$ cat src/rtl/muldiv_seq.sv
// Sequential RV32M multiply/divide unit for EX: 35-cycle shift-add multiply, restoring divide.
// Optional MULDIV_FAST_MUL_EN: single-cycle 33x33 multiplier for MUL* ops.
module muldiv_seq #(
  parameter int XLEN = 32
) (
  input  logic            clk,
  input  logic            rst,
  input  logic            start_i,
  input  logic [2:0]      funct3_i,
  input  logic [XLEN-1:0] op_a_i,
  input  logic [XLEN-1:0] op_b_i,
  input  logic            flush_i,
  output logic            stall_o,
  output logic            busy_o,
  output logic            done_o,
  output logic [XLEN-1:0] result_o
);

  typedef enum logic [2:0] {S_IDLE, S_PREP, S_CALC, S_FIX, S_DONE} state_t;

  localparam logic [XLEN-1:0] MIN_INT = {1'b1, {(XLEN-1){1'b0}}};

  state_t              r_state, w_next;
  logic [2:0]          r_f3;
  logic [XLEN-1:0]     r_a, r_b;
  logic                r_sign;
  logic [5:0]          r_cnt;
  logic [2*XLEN-1:0]   r_acc;
  logic [XLEN-1:0]     r_quo;
  logic [XLEN:0]       r_rem;
  logic                r_busy, r_done;
  logic [XLEN-1:0]     r_result;

  function automatic logic f_a_signed(input logic [2:0] f3);
    return f3[2] ? ~f3[0] : (f3[1:0] != 2'b11);
  endfunction

  function automatic logic f_b_signed(input logic [2:0] f3);
    return f3[2] ? ~f3[0] : ~f3[1];
  endfunction

  logic            w_accept, w_is_div, w_is_rem, w_sa, w_sb, w_div0, w_ovf;
  logic [XLEN-1:0] w_mag_a, w_mag_b, w_special;

  assign w_accept  = (r_state == S_IDLE) & start_i & ~flush_i;
  assign w_is_div  = r_f3[2];
  assign w_is_rem  = r_f3[2] & r_f3[1];
  assign w_sa      = f_a_signed(r_f3) & r_a[XLEN-1];
  assign w_sb      = f_b_signed(r_f3) & r_b[XLEN-1];
  assign w_mag_a   = w_sa ? -r_a : r_a;
  assign w_mag_b   = w_sb ? -r_b : r_b;
  assign w_div0    = w_is_div & (r_b == '0);
  assign w_ovf     = w_is_div & ~r_f3[0] & (r_a == MIN_INT) & (r_b == '1);
  assign w_special = w_div0 ? (w_is_rem ? r_a : '1) : (w_is_rem ? '0 : MIN_INT);

  // Multiply step: multiplier sits in the low half and shifts out as the sum shifts in.
  logic [XLEN:0]     w_mul_sum;
  logic [2*XLEN-1:0] w_acc_nxt;
  assign w_mul_sum = {1'b0, r_acc[2*XLEN-1:XLEN]} + (r_acc[0] ? {1'b0, r_a} : '0);
  assign w_acc_nxt = {w_mul_sum, r_acc[XLEN-1:1]};

  // Divide step: dividend bits shift out of r_quo's top while quotient bits enter below.
  logic [XLEN+1:0] w_trial;
  logic [XLEN:0]   w_diff;
  logic            w_ge;
  assign w_trial = {r_rem, r_quo[XLEN-1]};
  assign w_ge    = w_trial >= {2'b00, r_b};
  assign w_diff  = w_trial[XLEN:0] - {1'b0, r_b};

  logic [2*XLEN-1:0] w_prod;
  logic [XLEN-1:0]   w_quo_f, w_rem_f, w_fix_res;
  assign w_prod  = r_sign ? -r_acc : r_acc;
  assign w_quo_f = r_sign ? -r_quo : r_quo;
  assign w_rem_f = r_sign ? -r_rem[XLEN-1:0] : r_rem[XLEN-1:0];

  always_comb begin
    w_fix_res = w_prod[2*XLEN-1:XLEN];
    case (r_f3)
      3'b000:         w_fix_res = w_prod[XLEN-1:0];
      3'b100, 3'b101: w_fix_res = w_quo_f;
      3'b110, 3'b111: w_fix_res = w_rem_f;
      default:        w_fix_res = w_prod[2*XLEN-1:XLEN];
    endcase
  end

`ifdef MULDIV_FAST_MUL_EN
  logic signed [2*XLEN+1:0] w_fast_p;
  logic [XLEN-1:0]          w_fast_res;
  assign w_fast_p   = $signed({f_a_signed(funct3_i) & op_a_i[XLEN-1], op_a_i})
                    * $signed({f_b_signed(funct3_i) & op_b_i[XLEN-1], op_b_i});
  assign w_fast_res = (funct3_i[1:0] == 2'b00) ? w_fast_p[XLEN-1:0] : w_fast_p[2*XLEN-1:XLEN];
`endif

  always_comb begin
    w_next = r_state;
    case (r_state)
      S_IDLE: if (w_accept) begin
`ifdef MULDIV_FAST_MUL_EN
        w_next = funct3_i[2] ? S_PREP : S_DONE;
`else
        w_next = S_PREP;
`endif
      end
      S_PREP:  w_next = (w_div0 | w_ovf) ? S_DONE : S_CALC;
      S_CALC:  if (r_cnt == 6'(XLEN-1)) w_next = S_FIX;
      S_FIX:   w_next = S_DONE;
      S_DONE:  w_next = S_IDLE;
      default: w_next = S_IDLE;
    endcase
    if (flush_i) w_next = S_IDLE;
  end

  always_ff @(posedge clk) begin
    if (rst) begin
      r_state  <= S_IDLE;
      r_f3     <= '0;
      r_a      <= '0;
      r_b      <= '0;
      r_sign   <= 1'b0;
      r_cnt    <= '0;
      r_acc    <= '0;
      r_quo    <= '0;
      r_rem    <= '0;
      r_busy   <= 1'b0;
      r_done   <= 1'b0;
      r_result <= '0;
    end else begin
      r_state <= w_next;
      r_busy  <= (w_next == S_PREP) | (w_next == S_CALC) | (w_next == S_FIX);
      r_done  <= (w_next == S_DONE);
      case (r_state)
        S_IDLE: if (w_accept) begin
          r_f3 <= funct3_i;
          r_a  <= op_a_i;
          r_b  <= op_b_i;
`ifdef MULDIV_FAST_MUL_EN
          if (!funct3_i[2]) r_result <= w_fast_res;
`endif
        end
        S_PREP: begin
          r_a    <= w_mag_a;
          r_b    <= w_mag_b;
          r_sign <= w_is_rem ? w_sa : (w_sa ^ w_sb);
          r_cnt  <= '0;
          r_acc  <= {{XLEN{1'b0}}, w_mag_b};
          r_quo  <= w_mag_a;
          r_rem  <= '0;
          if (w_next == S_DONE) r_result <= w_special;
        end
        S_CALC: begin
          r_cnt <= r_cnt + 6'd1;
          if (w_is_div) begin
            r_quo <= {r_quo[XLEN-2:0], w_ge};
            r_rem <= w_ge ? w_diff : w_trial[XLEN:0];
          end else begin
            r_acc <= w_acc_nxt;
          end
        end
        S_FIX: if (!flush_i) r_result <= w_fix_res;
        default: ;
      endcase
    end
  end

  assign stall_o  = w_accept | r_busy;
  assign busy_o   = r_busy;
  assign done_o   = r_done;
  assign result_o = r_result;

endmodule

$ cat config.mk
export PLATFORM = ihp-sg13g2
export DESIGN_NAME = muldiv_seq
export DESIGN_NICKNAME = d
export VERILOG_FILES = /design/src/rtl/muldiv_seq.sv
export SDC_FILE = /design/constraint.sdc
export NUM_CORES = 1
export LEC_CHECK = 0
export BUFFER_PORTS_ARGS = -buffer_cell sg13g2_buf_4
export CORE_ASPECT_RATIO = 1.2
export CORE_MARGIN = 24
export CORE_UTILIZATION = 45
export CTS_BUF_LIST = sg13g2_buf_16
export CTS_CLUSTER_SIZE = 7
export DETAILED_ROUTE_END_ITERATION = 7
export SYNTH_ARGS = -nofsm -noshare
export SYNTH_HDL_FRONTEND = slang
export SYNTH_SLANG_ARGS = --single-unit
$ cat constraint.sdc
create_clock -name clk -period 2.8 [get_ports clk]
set_input_delay 0.7 -clock clk [delete_from_list [all_inputs] [get_ports clk]]
set_output_delay 0.7 -clock clk [all_outputs]
set_load 0.01 [all_outputs]
* Word level (Yosys, flattened, before mapping) *
Cells that the tools add are included.

operators by class
  reductions and logical operators = 13
  mux-type cells = 33
  shifts and indexed selects = 0
  equal/unequal tests = 20
  magnitude comparators = 1
  $mul = 0
  bitwise operators = 17
  div/mod/pow operators = 0
  add/subtract/negate cells = 8

operators by type and width
  cell                    count
  $mux W32                13
  $pmux W32 S2            4
  $mux W64                2
  $neg A32 Y32            4
  $pmux W64 S2            1
  $pmux W32 S3            1
  $mux W33                2
  $pmux W33 S2            1
  $eq A32 B32 Y1 const B  2
  $neg A64 Y64            1
  $ge A34 B32 Y1          1
  $add A32 B32 Y33        1
  $sub A33 B32 Y33        1
  $logic_not A32 Y1       1
  $eq A3 B3 Y1 const B    5
  $eq A3 B2 Y1 const B    4
  $mux W3                 4
  $ne A2 B2 Y1 const B    6
  $pmux W3 S4             1
  $pmux W6 S2             1
  $and A1 B1 Y1           9
  $reduce_and A2 Y1       4
  $add A6 B1 Y6 const B   1
  $eq A3 B1 Y1 const B    2
  9 further kinds         20

word-level totals
  output and inout bits = 35
  logic and storage cells = 104
  latch bits = 0
  memories = 0
  register bits = 240
  bits in writable memories = 0
  ROM bits = 0
  input port bits = 71

* Longest topological paths before layout *
  depth after elaboration = 11
  mapped depth = 22
  depth with buffers taken out = 14

* Worst setup path after synthesis *
OpenSTA, ideal clock, no wires.

  path kind = flip-flop to flip-flop
  from = reg r_b[1]
  to = reg r_result[29], in the netlist result_o[29]
  buffers on the path = 8
  path slack = 258 ps
  library setup time = 119 ps
  cell stages (with the launch flop) = 22
  arrival time = 2423 ps
  clock period less this slack = 2542 ps
  data required time = 2681 ps
  cells stage by stage = dfrbpq_1 > buf_2 > or4_1 > buf_2 > nor4_2 > nand3_1 > buf_2 > nor4_2 > nand3b_1 > or3_1 > buf_2 > nor4_2 > nand4_1 > buf_4 > nand2_1 > a21oi_1 > nor2b_1 > buf_4 > nor2_1 > buf_4 > buf_4 > a21o_1

between the ends
  cells in the longest elaborated chain, start to end = 9
  elaborated cells on any way between the ends = 14
  those cells by class = 3 x eq/ne; 6 x mux; 3 x bitwise; 2 x reduce/logical

RTL lines
  element                                                     RTL line  text
  start, declared                                             25        logic [XLEN-1:0] r_a, r_b;
  start signal, assigned                                      135       r_b <= op_b_i;
  start signal, assigned                                      142       r_b <= w_mag_b;
  $eq A32 B32 Y1 / $logic_not A32 Y1 (equally long branches)  53, 52
  $and A1 B1 Y1, on equally long branches                     53, 52
  $or A1 B1 Y1                                                104       S_PREP: w_next = (w_div0 | w_ovf) ? S_DONE : S_CALC;
  $mux W3                                                     104
  $pmux W3 S4                                                 96        case (r_state)
  $mux W3                                                     110       if (flush_i) w_next = S_IDLE;
  $eq A3 B3 Y1                                                148       if (w_next == S_DONE) r_result <= w_special;
  $ne A2 B2 Y1 (no line)                                      --
  $reduce_and A3 Y1 (no line)                                 --
  end signal, assigned                                        148
  end signal, assigned                                        159       S_FIX: if (!flush_i) r_result <= w_fix_res;
  end, declared                                               32        logic [XLEN-1:0] r_result;

Parallel ways exist; a longest one is shown, timed or not. The select of a mux whose other input is x is not followed.
A chain may end at the register's enable or synchronous reset.

* Worst setup path after layout *
  from = reg r_b[0]
  to = reg r_result[23], in the netlist result_o[23]

The elaborated chain is that of the path after synthesis.

==> impl_metrics.json <==
{
  "yosysTopAreaCellShare": 0.317,
  "clockRootBuffer": "buf_16",
  "setup_violations": 0,
  "fmax_mhz": 374,
  "io_buffers": 105,
  "drc": 0,
  "syn_area_per_cell_um2": 12.6,
  "cts_hold_buf": 0,
  "clkLatencyLatePin_ps": 270,
  "p_switching_mw": 2.08,
  "wl_per_cell_um": 30.1,
  "cp_max_fo": 7,
  "die-area_um2": 112000,
  "wl_metal3_um": 42900,
  "gp_congestion": 0.512,
  "rows": 82,
  "yosys-top-cells-area": "dfrbpq_1, xnor2_1, o21ai_1",
  "cap_viol_max_count": 0,
  "hold_class": "flop to flop",
  "period_share": 0.954,
  "cts_buffers": 44,
  "start_kind": "flop",
  "cts.htree.levels": 3,
  "synth-seq-cells": 239,
  "cp.required_ps": 2940,
  "r2r-start": "r_b[0]",
  "peakVddDrop_uv": 9430,
  "final_nets": 3355,
  "synth_commonest_cells": "buf_1, nand2_1, nor2_1",
  "p_comb_frac": 0.124,
  "firstDrtPassIters": 5,
  "fp.coreArea_um2": 80900,
  "tightestPinTransition_ps": 585,
  "area_delta_synth_final_pct": 14.5,
  "drtAntennaViolNets": 0,
  "clockBufferDepth": 3,
  "period_needed_ps": 2670,
  "final_util": 0.523,
  "cp-end-kind": "flop",
  "via_per_inst": 6.54,
  "hp-start": "result_o[15]",
  "p_per_area_nw_per_um2": 233,
  "drive_above_1_share": 0.0642,
  "grt_pass1_wl_um": 147000,
  "max_stage_delay_ps": 230,
  "die_height_um": 362,
  "seq_area_frac_synth": 0.317,
  "fillers": 4820,
  "die_w_um": 310,
  "nWellTaps": 0,
  "io_pins": 106,
  "maxSlewViolCount": 0,
  "placed_area_um2": 39900,
  "outcome": "finished clean",
  "syn_area_um2": 37000,
  "num_vias": 21500,
  "cp_cell_sequence": "or4_1, nor4_2, nand3_1, nor4_2, nand3b_1, or3_1, nor4_2, nand4_1, buf_2, nand2_1, a21oi_1, nor2b_1, buf_4, buf_8, o21ai_1, a21oi_1",
  "num_antenna_cells": 0,
  "start_util": 0.457,
  "grt_max_degree": 9,
  "routed_wl_um": 99100,
  "hold_depth": 2,
  "synth_top_area_cell": "dfrbpq_1",
  "hold_viol": 0,
  "hold_path_end": "result_o[15]",
  "crit_type": "flop to flop",
  "grt_overflow": 0,
  "slowest_stage": "or4_1",
  "route.metal4.wl_um": 7710,
  "grt_pass1_vias": 20100,
  "p_seq_frac": 0.489,
  "synth.most_common_cell": "buf_1",
  "dp_hpwl_um": 80200,
  "antenna_found_initial": 0,
  "ff2ff_setup_slack_ps": 130,
  "cts.clk_slew.worst_paths_ps": 20,
  "cts_tree": "done",
  "cts_sinks": 239,
  "r2r_end": "result_o[23]",
  "drv_fanout": 0,
  "design_area_um2": 42300,
  "fin_skew_ps": 7.27,
  "p_clk_frac": 0.387,
  "swShare": 0.211,
  "arrival_ps": 2820,
  "drt_iter0_markers": 1608,
  "syn_inst": 2933,
  "synth_flop_cell": "dfrbpq_1",
  "track_usage": 0.113,
  "maxSlewHeadroom": 0.767,
  "ys.warnings.count": 1,
  "worst-r2r-cell-count": 16,
  "wl_metal2_um": 48400,
  "leakage_nw": 2600,
  "power.total_mw": 9.86,
  "synth.distinct_cells": 31,
  "crit_top_cell": "nor4_2",
  "p_int_mw": 7.77
}
[power by group through the flow]
stage	clock network, mW	logic (mW)	registers (mW)
2_1_floorplan	0	0.863	4.79
3_3_place_gp	0	1.16	4.86
3_5_place_dp	0	1.18	4.86
4_1_cts	3.84	1.18	4.82
5_1_grt	3.97	1.34	4.83
6_report	3.81	1.22	4.83
[kinds of logic after synthesis]
kind of cell | share of synthesized area
and+or+nand+nor | 0.254
AOI/OAI and AO/OA | 0.207
buffers and inverters | 0.0970
xor gates and xnor gates | 0.117
DFF | 0.317
muxes | 0.00786
other | 0.000196
[worst max-delay path by stage]
| stage | from | endpoint | slack (ps) |
|---|---|---|---|
| after floorplan | r_b[1] | result_o[29] | 260 |
| after global placement | r_a[1] | result_o[20] | 90 |
| after detailed placement | r_a[1] | result_o[23] | -20 |
| after CTS | r_a[1] | result_o[23] | 3 |
| after global routing | r_a[1] | result_o[23] | -8 |
| final | r_b[0] | result_o[23] | 130 |
[metrics by stage]
stage / setup WS, ps / cells / setup TNS [ps] / hold slack (ps)
floorplan: 258 / 3171 / 0 / 272
global placement: 92.5 / 3225 / 0 / 285
detailed placement: -16.6 / 3225 / -24.4 / 282
CTS: 3.11 / 3277 / 0 / 290
global route: -8.09 / 3289 / -18.9 / 307
finish: 128 / 3289 / 0 / 286
[worst max-delay path, delay by kind of cell (launching register included)]
kind / cells / cell delay (ps)
and+or+nand+nor: 10 / 1700
DFF: 1 / 200
AOI/OAI and AO/OA: 3 / 240
buffers and inverters: 3 / 410
[metal layers]
layer,part of all wire,vias to the layer above,GRT usage
Metal5,0.0011,-,0
Metal4,0.078,13,0.00616
Metal3,0.43,1044,0.176
Metal2,0.49,9952,0.281
Metal1,-,10500,-
[placed cells by master (no fill, tap or decap), types with 30 or more instances in the layout]
cell / n
a21oi_1: 250
dfrbpq_1: 239
xor2_1: 61
nor2b_1: 32
a21o_1: 35
o21ai_1: 297
a221oi_1: 86
nor2_1: 322
a22oi_1: 93
buf_4: 112
tiehi: 239
xnor2_1: 236
buf_1: 331
buf_16: 50
or2_1: 40
nand2b_1: 44
and2_1: 32
nor3_1: 89
nand4_1: 30
inv_1: 97
nand2_1: 362
nand3_1: 83
[sequential cells by signal, summed over array words and instances (netlist names)]
signal	flops
busy_o	1
r_a	32
r_acc	64
r_b	32
r_cnt	6
r_f3	3
r_quo	32
r_rem	33
r_sign	1
r_state	3
result_o	32
[final cells by class]
type                       instances  area [um2]  area share
sequential                       239       11700       0.277
inverter                          96         523      0.0123
clock buffer                      50        2270      0.0536
timing repair buffer             469        4370       0.103
multi-input combinational       2195       21700       0.513
clock inverter                     1        5.44    0.000129
tie                              239        1730      0.0410
[what timing repair did]
| item | CTS | global route |
|---|---|---|
| setup endpoints to repair | 4 | 78 |
| setup buffers | 1 | 12 |
| pin swaps | 1 | 16 |
| resized for setup | 2 | 14 |
Note: power is estimated with default switching activity, not from simulation.
